==> config.mk <==
export PLATFORM = ihp-sg13g2
export DESIGN_NAME = machine_d
export DESIGN_NICKNAME = d
export VERILOG_FILES = /design/src/rtl/machine_d.sv
export SDC_FILE = /design/constraint.sdc
export NUM_CORES = 1
export LEC_CHECK = 0
export BUFFER_PORTS_ARGS = -buffer_cell sg13g2_buf_2
export CORE_AREA = 25 25 88 91
export DETAILED_ROUTE_END_ITERATION = 8
export DIE_AREA = 0 0 113 116
export GPL_TIMING_DRIVEN = 0
export PLACE_DENSITY = 0.3
export REMOVE_ABC_BUFFERS = 1
export SYNTH_ARGS = -nofsm -noshare
export SYNTH_HDL_FRONTEND = slang
export SYNTH_SLANG_ARGS = --single-unit
==> constraint.sdc <==
create_clock -name clk -period 0.9 [get_ports clk]
set_clock_uncertainty 0.2 [all_clocks]
set_input_delay 0.18 -clock clk [delete_from_list [all_inputs] [get_ports clk]]
set_output_delay 0.18 -clock clk [all_outputs]
set_load 0.1 [all_outputs]
==> src/rtl/machine_d.sv <==
// Moore detector for the overlapping serial pattern 1-0-1-1 on x.
// F is decoded from the registered state only, so x never reaches F combinationally.
module machine_d (
  input  logic clk,
  input  logic rst,
  input  logic x,
  output logic F
);

  typedef enum logic [2:0] {
    S0 = 3'b000,
    S1 = 3'b001,
    S2 = 3'b010,
    S3 = 3'b011,
    S4 = 3'b100
  } state_t;

  state_t state_q, state_d;

  always_ff @(posedge clk) begin
    if (rst) state_q <= S0;
    else     state_q <= state_d;
  end

  always_comb begin
    state_d = S0;
    F       = 1'b0;
    case (state_q)
      S0: state_d = x ? S1 : S0;
      S1: state_d = x ? S1 : S2;
      S2: state_d = x ? S3 : S0;
      S3: state_d = x ? S4 : S2;
      S4: begin
        F       = 1'b1;
        // the trailing 1 restarts a match, so a detect can overlap the next one
        state_d = x ? S1 : S2;
      end
      // unused encodings 101/110/111 recover to S0 with F low
      default: state_d = S0;
    endcase
  end

endmodule

==> metrics, run 1 <==
status complete, but fails checks; failing checks setup timing; Max VDD drop slightly below 0.5 mV; H-tree depth 1; Largest register FFs 3; fin cells 30; syn_area_per_cell approximately 17 µm²; clk root buf buf_2; drt drc 0; Mapped Cells 17; ys flop type dfrbpq_1; Num CTS Buffers 3; flop2flop setup slack 0 ns; final hold violations 0; Die Area 13100 µm²; Yosys warnings 1; most area-hungry cell type in the Yosys netlist dfrbpq_1; DRT antenna net count 0; FF+latch count, synth 3; DRT iter0 DRCs 24; count of final setup violators 1; Core Area 4010 µm²; final instance area between 400 and 500 µm²; Critical Path Start Type flop; final WL around 600 µm; sequential area share after synthesis 51.0%; Synth Cell Area ~290 µm²; Crit Path Class reg -> out; Reg clk slew, reported paths about 0.03 ns; capture point of the worst reg-to-reg path state_q[0]$_SDFF_PP0_; Post-DP Area between 300 and 400 µm²; Largest regs state_q: 3 flops; IO buf count 3; hold depth 3; Layout fillers roughly 310; Synth top area share between 50% and 60%; RSZ-0062 raised after global routing yes; Critical Path Fanout Max 2; Std-Cell Rows 17; largest net degree at the start of global routing 8; via/cell ratio around 5.0; max-fanout violation count 0; initial antenna violation count 0; worst-case reg-to-reg path depth 5; Area contributors post-synth dfrbpq_1 (51%), nor2b_1 (9.4%), or4_1 (5.0%), a21o_1 (4.4%), and3_1 (4.4%); WP data arrival about 0.60 ns; fin crit period 0.979 ns; clock sink count 3; wire per inst around 20 µm; final RePlAce weighted congestion around 0.46; vias in the first global route roughly 170; Max Cap Violations 0; GRT overflow 0; CTS tree done; Worst Tran Pin Value 0.0955 ns; clock tree buffer depth 2; crit share post-route 109%; Fin Hold WS about 0.032 ns; worst skew pair latency between 0.1 and 0.15 ns; DIE WIDTH approximately 110 µm; die height 116 µm; Synth cell types 13; power density cells about 730 nW/µm²; Hold Crit Start rst; tap cells 0; initial core utilization roughly 7.2%; Inst Count DP 22; P&R area growth vs syn 52.8%; share of cells above drive strength 1 about half; relative slew slack around 96%; launch point of the worst reg-to-reg path state_q[2]$_SDFF_PP0_; hold endpoint state_q[0]$_SDFF_PP0_; Pins Over Slew Limit 0; Worst Path Required 0.52 ns; Critical Path End Type output pin; via count about 150; FMAX slightly above 1 GHz; register bank with the most flops state_q; Detailed Routing Iterations Pass 1 2; GRT Overall Usage less than 1%; NumNets Final 34; first-pass GRT wire length slightly above 1 mm; Post-synth top cells dfrbpq_1 (3), nor2b_1 (3); # IOs 4; diode count 0; setup ws final -0.0795 ns; LEAKAGE 223 nW; HP Class in -> reg
critical path, cell delays in order (launching register included):
cell,delay (ns)
dfrbpq_2,0.20
inv_4,0.03
nor3_2,0.11
buf_8,0.13
power breakdown:
group          internal, mW  switching [mW]
clock network        0.0683          0.0442
logic                0.0112         0.00757
registers             0.187         0.00384
total                 0.266          0.0556
logic make-up after synthesis:
| group | count (synthesis) | share of synthesized area, % |
|---|---|---|
| AND/OR/NAND/NOR | 8 | 29.6 |
| other | 1 | 2.52 |
| buffers and inverters | 1 | 2.52 |
| flip-flops | 3 | 51.0 |
| AO/OA/AOI/OAI | 4 | 14.5 |
cells in the final DEF (no fill, tap or decap), drive strengths merged:
cell type    netlist  routed
nor2b              4       4
a21o               1       1
a22oi              1       1
buf                0       9
dlygate4sd3        0       1
a21oi              1       1
o21ai              1       1
inv                1       2
and3               1       1
dfrbpq             3       3
or4                1       1
and2               1       1
tiehi              1       3
nor3               1       1
routing by layer:
metal	wire [µm]	vias to the layer above	part of all wire (%)	track usage, %
Metal1	-	83	-	-
Metal5	0	-	0	0
Metal2	450	68	75	3.09
Metal3	153	0	25	0.756
Metal4	0	0	0	0
stage by stage:
stage | util (%) | TNS, ns | power (mW) | setup WS (ns)
3_3_place_gp | 8.24 | -0.0907 | 0.205 | -0.0907
4_1_cts | 10.5 | -0.0849 | 0.322 | -0.0849
6_report | 11.0 | -0.0795 | 0.322 | -0.0795
3_5_place_dp | 8.24 | -0.0711 | 0.204 | -0.0711
5_1_grt | 11.0 | -0.194 | 0.341 | -0.120
2_1_floorplan | - | -0.650 | 0.199 | -0.650
worst max path at each step:
stage	startpoint	endpoint	slack, ns	cells past startpoint
final	state_q[2]$_SDFF_PP0_	F	-0.08	3
after global routing	state_q[2]$_SDFF_PP0_	F	-0.12	3
after CTS	state_q[2]$_SDFF_PP0_	F	-0.08	3
after detailed placement	state_q[2]$_SDFF_PP0_	F	-0.07	3
after global placement	state_q[2]$_SDFF_PP0_	F	-0.09	3
after floorplan	state_q[2]$_SDFF_PP0_	F	-0.65	2
final cells by class:
cell class | count | area (µm²) | area share, %
flip-flops and latches | 3 | 152 | 34.6
multi-input cells | 12 | 140 | 31.7
repair buffers | 7 | 83.5 | 18.9
clock buffers | 3 | 27.2 | 6.17
tie cells | 3 | 21.8 | 4.94
inverters | 1 | 10.9 | 2.47
clock inverters | 1 | 5.44 | 1.23
repair_timing:
item / CTS / global route
cloned: 0 / 0
setup buffers: 2 / 2
endpoints found under the hold margin: 1 / 0
hold buffers: 1 / 0
gates resized for setup: 6 / 4
pin swaps: 1 / 4
setup endpoints to repair: 1 / 2
Power figures use the tool's default switching activity.
==> run 2, diff against run 1 <==
--- a/config.mk
+++ b/config.mk
@@ -6,6 +6,8 @@
 export NUM_CORES = 1
 export LEC_CHECK = 0
 export BUFFER_PORTS_ARGS = -buffer_cell sg13g2_buf_2
+export CELL_PAD_IN_SITES_DETAIL_PLACEMENT = 1
+export CELL_PAD_IN_SITES_GLOBAL_PLACEMENT = 1
 export CORE_AREA = 25 25 88 91
 export DETAILED_ROUTE_END_ITERATION = 8
 export DIE_AREA = 0 0 113 116
==> run 2 against run 1 <==
The run still ends with setup timing unresolved. Sequential power about the same. Die area unchanged. Utilization fell by 0.54 points. Cell count fell by 6.7%. Fmax is essentially flat. Setup slack about the same. Via count increased by 0.66%. Global-route usage is 0.070 points lower.
==> metrics, run 2 (synthesized netlist as in run 1, its figures left out) <==
status complete, but fails checks; failing checks setup timing; Hold Crit Start rst; Detailed Routing Iterations Pass 1 3; Num CTS Buffers 3; Die Area between 10000 and 15000 µm²; share of cells above drive strength 1 between 40% and 50%; Critical Path Stages 3; vias in the first global route 143; wire per inst roughly 23 µm; worst skew pair latency 0.14 ns; largest net degree at the start of global routing 8; tap cells 0; Worst path slowest cell dfrbpq_2; Inst Count DP 22; clk root buf buf_2; initial core utilization under 10%; Metal4 routed WL about 22 µm; WL Metal2 roughly 500 µm; Critical Path End Type output pin; IO buf count 3; via/cell ratio 5.43; register bank with the most flops state_q; Power Total 0.327 mW; DR top layer Metal4; Reg clk slew, reported paths 0.04 ns; max-fanout violation count 0; NumNets Final 32; P&R area growth vs syn 45.3%; Core Area 4010 µm²; count of final setup violators 1; diode count 0; WP data arrival around 0.60 ns; FMAX roughly 1.0 GHz; most frequent cells in the layout buf_2 (6), nor2b_1 (3), dfrbpq_2 (3), tiehi (3); Std-Cell Rows 17; CTS tree done; Metal3 WL around 130 µm; # IOs 4; fin crit period about 0.98 ns; LEAKAGE 222 nW; delay of the slowest critical-path stage 0.20 ns; GRT Overall Usage 0.830%; HP Class in -> reg; Worst Tran Pin Value 0.0964 ns; Largest register FFs 3; relative slew slack approximately 96%; DRT antenna net count 0; commonest non-fill, non-tap cell in the layout buf_2; Critical Path Fanout Max 3; Crit Path Class reg -> out; first-pass GRT wire length around 970 µm; Max VDD drop 1.81 mV; power density cells approximately 780 nW/µm²; Largest regs state_q: 3 flops; WP buf/inv 2; final hold violations 0; final WL about 660 µm; Core Util, Final 10.5%; fin cells 28; clock sink count 3; Critical Path, Cell by Cell inv_4 -> nor3_2 -> buf_8; H-tree depth 1; Max Cap Violations 0; initial antenna violation count 0; Critical Path Start Type flop; crit share post-route 109%; via count approximately 150; Pins Over Slew Limit 0; drt drc 0; final RePlAce weighted congestion approximately 0.45; clock tree buffer depth 2; Worst setup startpoint state_q[2]$_SDFF_PP0_; Worst Path Required 0.52 ns; Fin Hold WS about 0.048 ns; DIE WIDTH around 110 µm; worst-case reg-to-reg path depth 4; delay-heaviest family, CP flip-flops; GRT overflow 0; setup ws final -0.0792 ns; DRT iter0 DRCs 18; die height approximately 120 µm; launch point of the worst reg-to-reg path state_q[2]$_SDFF_PP0_; RSZ-0062 raised after global routing yes; hold depth 3
==> run 2: changes by cell type in the layout (fill, tap and decap cells not counted) <==
cell	delta
a21oi_1	+1
a21oi_2	-1
buf_1	-1
buf_2	-1
==> run 2: final cells by class <==
type                    instances  area (µm²)
repair buffers                  5        67.1
fillers                       320        3590
clock buffers                   3        27.2
multi-input cells              12         134
flip-flops and latches          3         152
clock inverters                 1        5.44
inverters                       1        10.9
tie cells                       3        21.8
==> run 2: repair_timing <==
item / CTS / global route
hold endpoints to repair: 1 / 0
hold buffers: 1 / 0
gates resized for setup: 7 / 1
setup endpoints to repair: 1 / 2
setup buffers: 1 / 0
pin swaps: 0 / 0
==> run 2: metal layers <==
layer	vias up	GRT usage, %
Metal1	79	-
Metal2	69	3.09
Metal3	4	0.504
Metal4	0	0
Metal5	-	0
==> run 2: tightest hold or removal path, delay by kind of cell <==
kind / cells / cell delay (ns)
buffers and inverters: 1 / 0.06
and+or+nand+nor: 2 / 0.12
==> run 2: final timing paths <==
kind                           end  slack, ns
max                              F      -0.08
min          state_q[2]$_SDFF_PP0_       0.05
max reg2reg  state_q[0]$_SDFF_PP0_       0.04
min reg2reg  state_q[2]$_SDFF_PP0_       0.12
==> run 2: power breakdown <==
part	total [mW]	internal [mW]	switching, mW
clock	0.118	0.0684	0.0492
sequential	0.190	0.186	0.00390
combinational	0.0187	0.0109	0.00786
total	0.327	0.266	0.0609
==> run 2: stage by stage <==
step | TNS [ns] | cell area [µm²] | setup WS [ns]
floorplan | -0.650 | 303 | -0.650
global placement | -0.0781 | 330 | -0.0781
detailed placement | -0.0697 | 330 | -0.0697
CTS | -0.0838 | 417 | -0.0838
global route | -0.119 | 419 | -0.119
finish | -0.0792 | 419 | -0.0792
==> run 3, diff against run 2 <==
==> constraint.sdc (replaced) <==
create_clock -name clk -period 0.9 [get_ports clk]
set_clock_uncertainty 0.2 [all_clocks]
set_input_delay 0.09 -clock clk [delete_from_list [all_inputs] [get_ports clk]]
set_output_delay 0.09 -clock clk [all_outputs]
set_load 0.1 [all_outputs]
==> run 3 against run 2 <==
The flow finishes with violations (hold timing, setup timing). Cell count fell by 3.6%. First-iteration DRC count is 22% lower. Combinational power fell by 14%. Non-clock buffer count fell by 1. Via count shrank 3.3%. Critical endpoint unchanged. Largest cell class unchanged. Largest power group unchanged.
==> metrics, run 3 (synthesized netlist as in run 1, its figures left out) <==
Metal3 WL 121 µm; final RePlAce weighted congestion between 0.4 and 0.5; Metal4 routed WL 19 µm; hold endpoint state_q[1]$_SDFF_PP0_; hold depth 2; DRT iter0 DRCs 14; commonest non-fill, non-tap cell in the layout buf_2; WL Metal2 approximately 520 µm; Core Area between 4000 and 5000 µm²; final WL between 600 and 700 µm; Critical Path Start Type flop; Max VDD drop around 1.8 mV; Critical Path Stages 3; Critical Path End Type output pin; Detailed Routing Iterations Pass 1 3; FMAX ~1.1 GHz; HP Class in -> reg; initial core utilization between 7 and 8%; Fin Hold WS -0.128 ns; setup ws final -0.000196 ns; Worst path slowest cell dfrbpq_2; GRT overflow 0; max-fanout violation count 0; Largest register FFs 3; LEAKAGE 222 nW; status complete, but fails checks; Critical Path Fanout Max 3; IO buf count 3; drt drc 0; Crit Path Class reg -> out; largest net degree at the start of global routing 8; H-tree depth 1; WP buf/inv 2; Critical Path, Cell by Cell inv_2 -> nor3_2 -> buf_8; Num CTS Buffers 3; delay of the slowest critical-path stage around 0.19 ns; Reg clk slew, reported paths approximately 0.040 ns; diode count 0; via count around 150; relative slew slack between 90% and 100%; launch point of the worst reg-to-reg path state_q[2]$_SDFF_PP0_; register bank with the most flops state_q; first-pass GRT wire length 986 µm; capture point of the worst reg-to-reg path state_q[0]$_SDFF_PP0_; Pins Over Slew Limit 0; GRT Overall Usage less than 1%; via/cell ratio 5.44; Hold Crit Start rst; RSZ-0062 raised after global routing yes; fin crit period 0.900 ns; DRT antenna net count 0; clock sink count 3; final hold violations 3; flop2flop setup slack around 0.050 ns; pre-CTS WS about 0.02 ns; crit share post-route 100%; tap cells 0; area of the multi-input gates ~130 µm²; vias in the first global route 131; Std-Cell Rows 17; most frequent cells in the layout buf_2 (6), nor2b_1 (3), dfrbpq_2 (3), tiehi (3); worst skew pair latency about 0.14 ns; wire per inst around 24 µm; delay-heaviest family, CP flip-flops; Worst Path Required approximately 0.61 ns; share of cells above drive strength 1 48.1%; Max Cap Violations 0; die height about 120 µm; Layout fillers between 300 and 400; # IOs 4; initial antenna violation count 0; Largest regs state_q: 3 flops; CTS tree done; Worst Tran Pin Value ~0.10 ns; clock tree buffer depth 2; count of final setup violators 1; Worst setup startpoint state_q[2]$_SDFF_PP0_; Die Area between 10000 and 15000 µm²; WP data arrival 0.61 ns; clk root buf buf_2; Power Total roughly 0.32 mW; failing checks hold timing, setup timing; P&R area growth vs syn 38.4%; FF+latch area around 150 µm²; NumNets Final 31; worst-case reg-to-reg path depth 4; DIE WIDTH 113 µm; power density cells just over 800 nW/µm²
[run 3: routing by layer]
layer | up-vias | share of wire, % | GRT usage, %
Metal1 | 77 | - | -
Metal2 | 66 | 79 | 3.20
Metal3 | 4 | 18 | 0.448
Metal4 | 0 | 2.9 | 0
Metal5 | - | 0 | 0
[run 3: power breakdown]
group	total, mW	switching [mW]	internal (mW)
combinational	0.0160	0.00746	0.00853
clock	0.117	0.0485	0.0684
sequential	0.191	0.00397	0.187
[run 3: timing repair]
| action | 4_1_cts | 5_1_grt |
|---|---|---|
| pin swaps | 0 | 0 |
| cloned | 0 | 0 |
| endpoints found under the hold margin | 3 | 3 |
| setup buffers | 1 | 0 |
| endpoints found under the setup margin | 1 | 2 |
| resized for setup | 5 | 2 |
[run 3: cell type report]
class	count	share of cell area, %
clock buffer	3	6.82
multi-input combinational	12	33.6
clock inverter	1	1.36
timing repair buffer	4	12.7
sequential	3	38.2
tie	3	5.45
inverter	1	1.82
[run 3: worst register-to-register path: cells and delay by family, from the launching register on]
family                 cells  stage delay (ns)
buffers and inverters      1             0.08
AND/OR/NAND/NOR            1             0.10
flip-flops                 1             0.19
AO/OA/AOI/OAI              2             0.15
[run 3: worst max-delay path by stage]
| stage | endpoint | slack, ns |
|---|---|---|
| final | F | -0.0002 |
| after global routing | F | -0.04 |
| after CTS | F | 0.001 |
| after detailed placement | F | 0.02 |
| after global placement | F | 0.01 |
| after floorplan | F | -0.56 |
[run 3: per-stage QoR]
stage          std cells  utilization (%)  hold WS [ns]  instance area (µm²)  setup TNS (ns)
6_report              27             9.95        -0.128                  399       -0.000196
3_3_place_gp          22             8.24        0.0203                  330               0
3_5_place_dp          22             8.24        0.0230                  330               0
4_1_cts               27             9.86        -0.128                  396               0
2_1_floorplan         19                -       -0.0573                  303          -0.560
5_1_grt               27             9.95        -0.133                  399         -0.0391
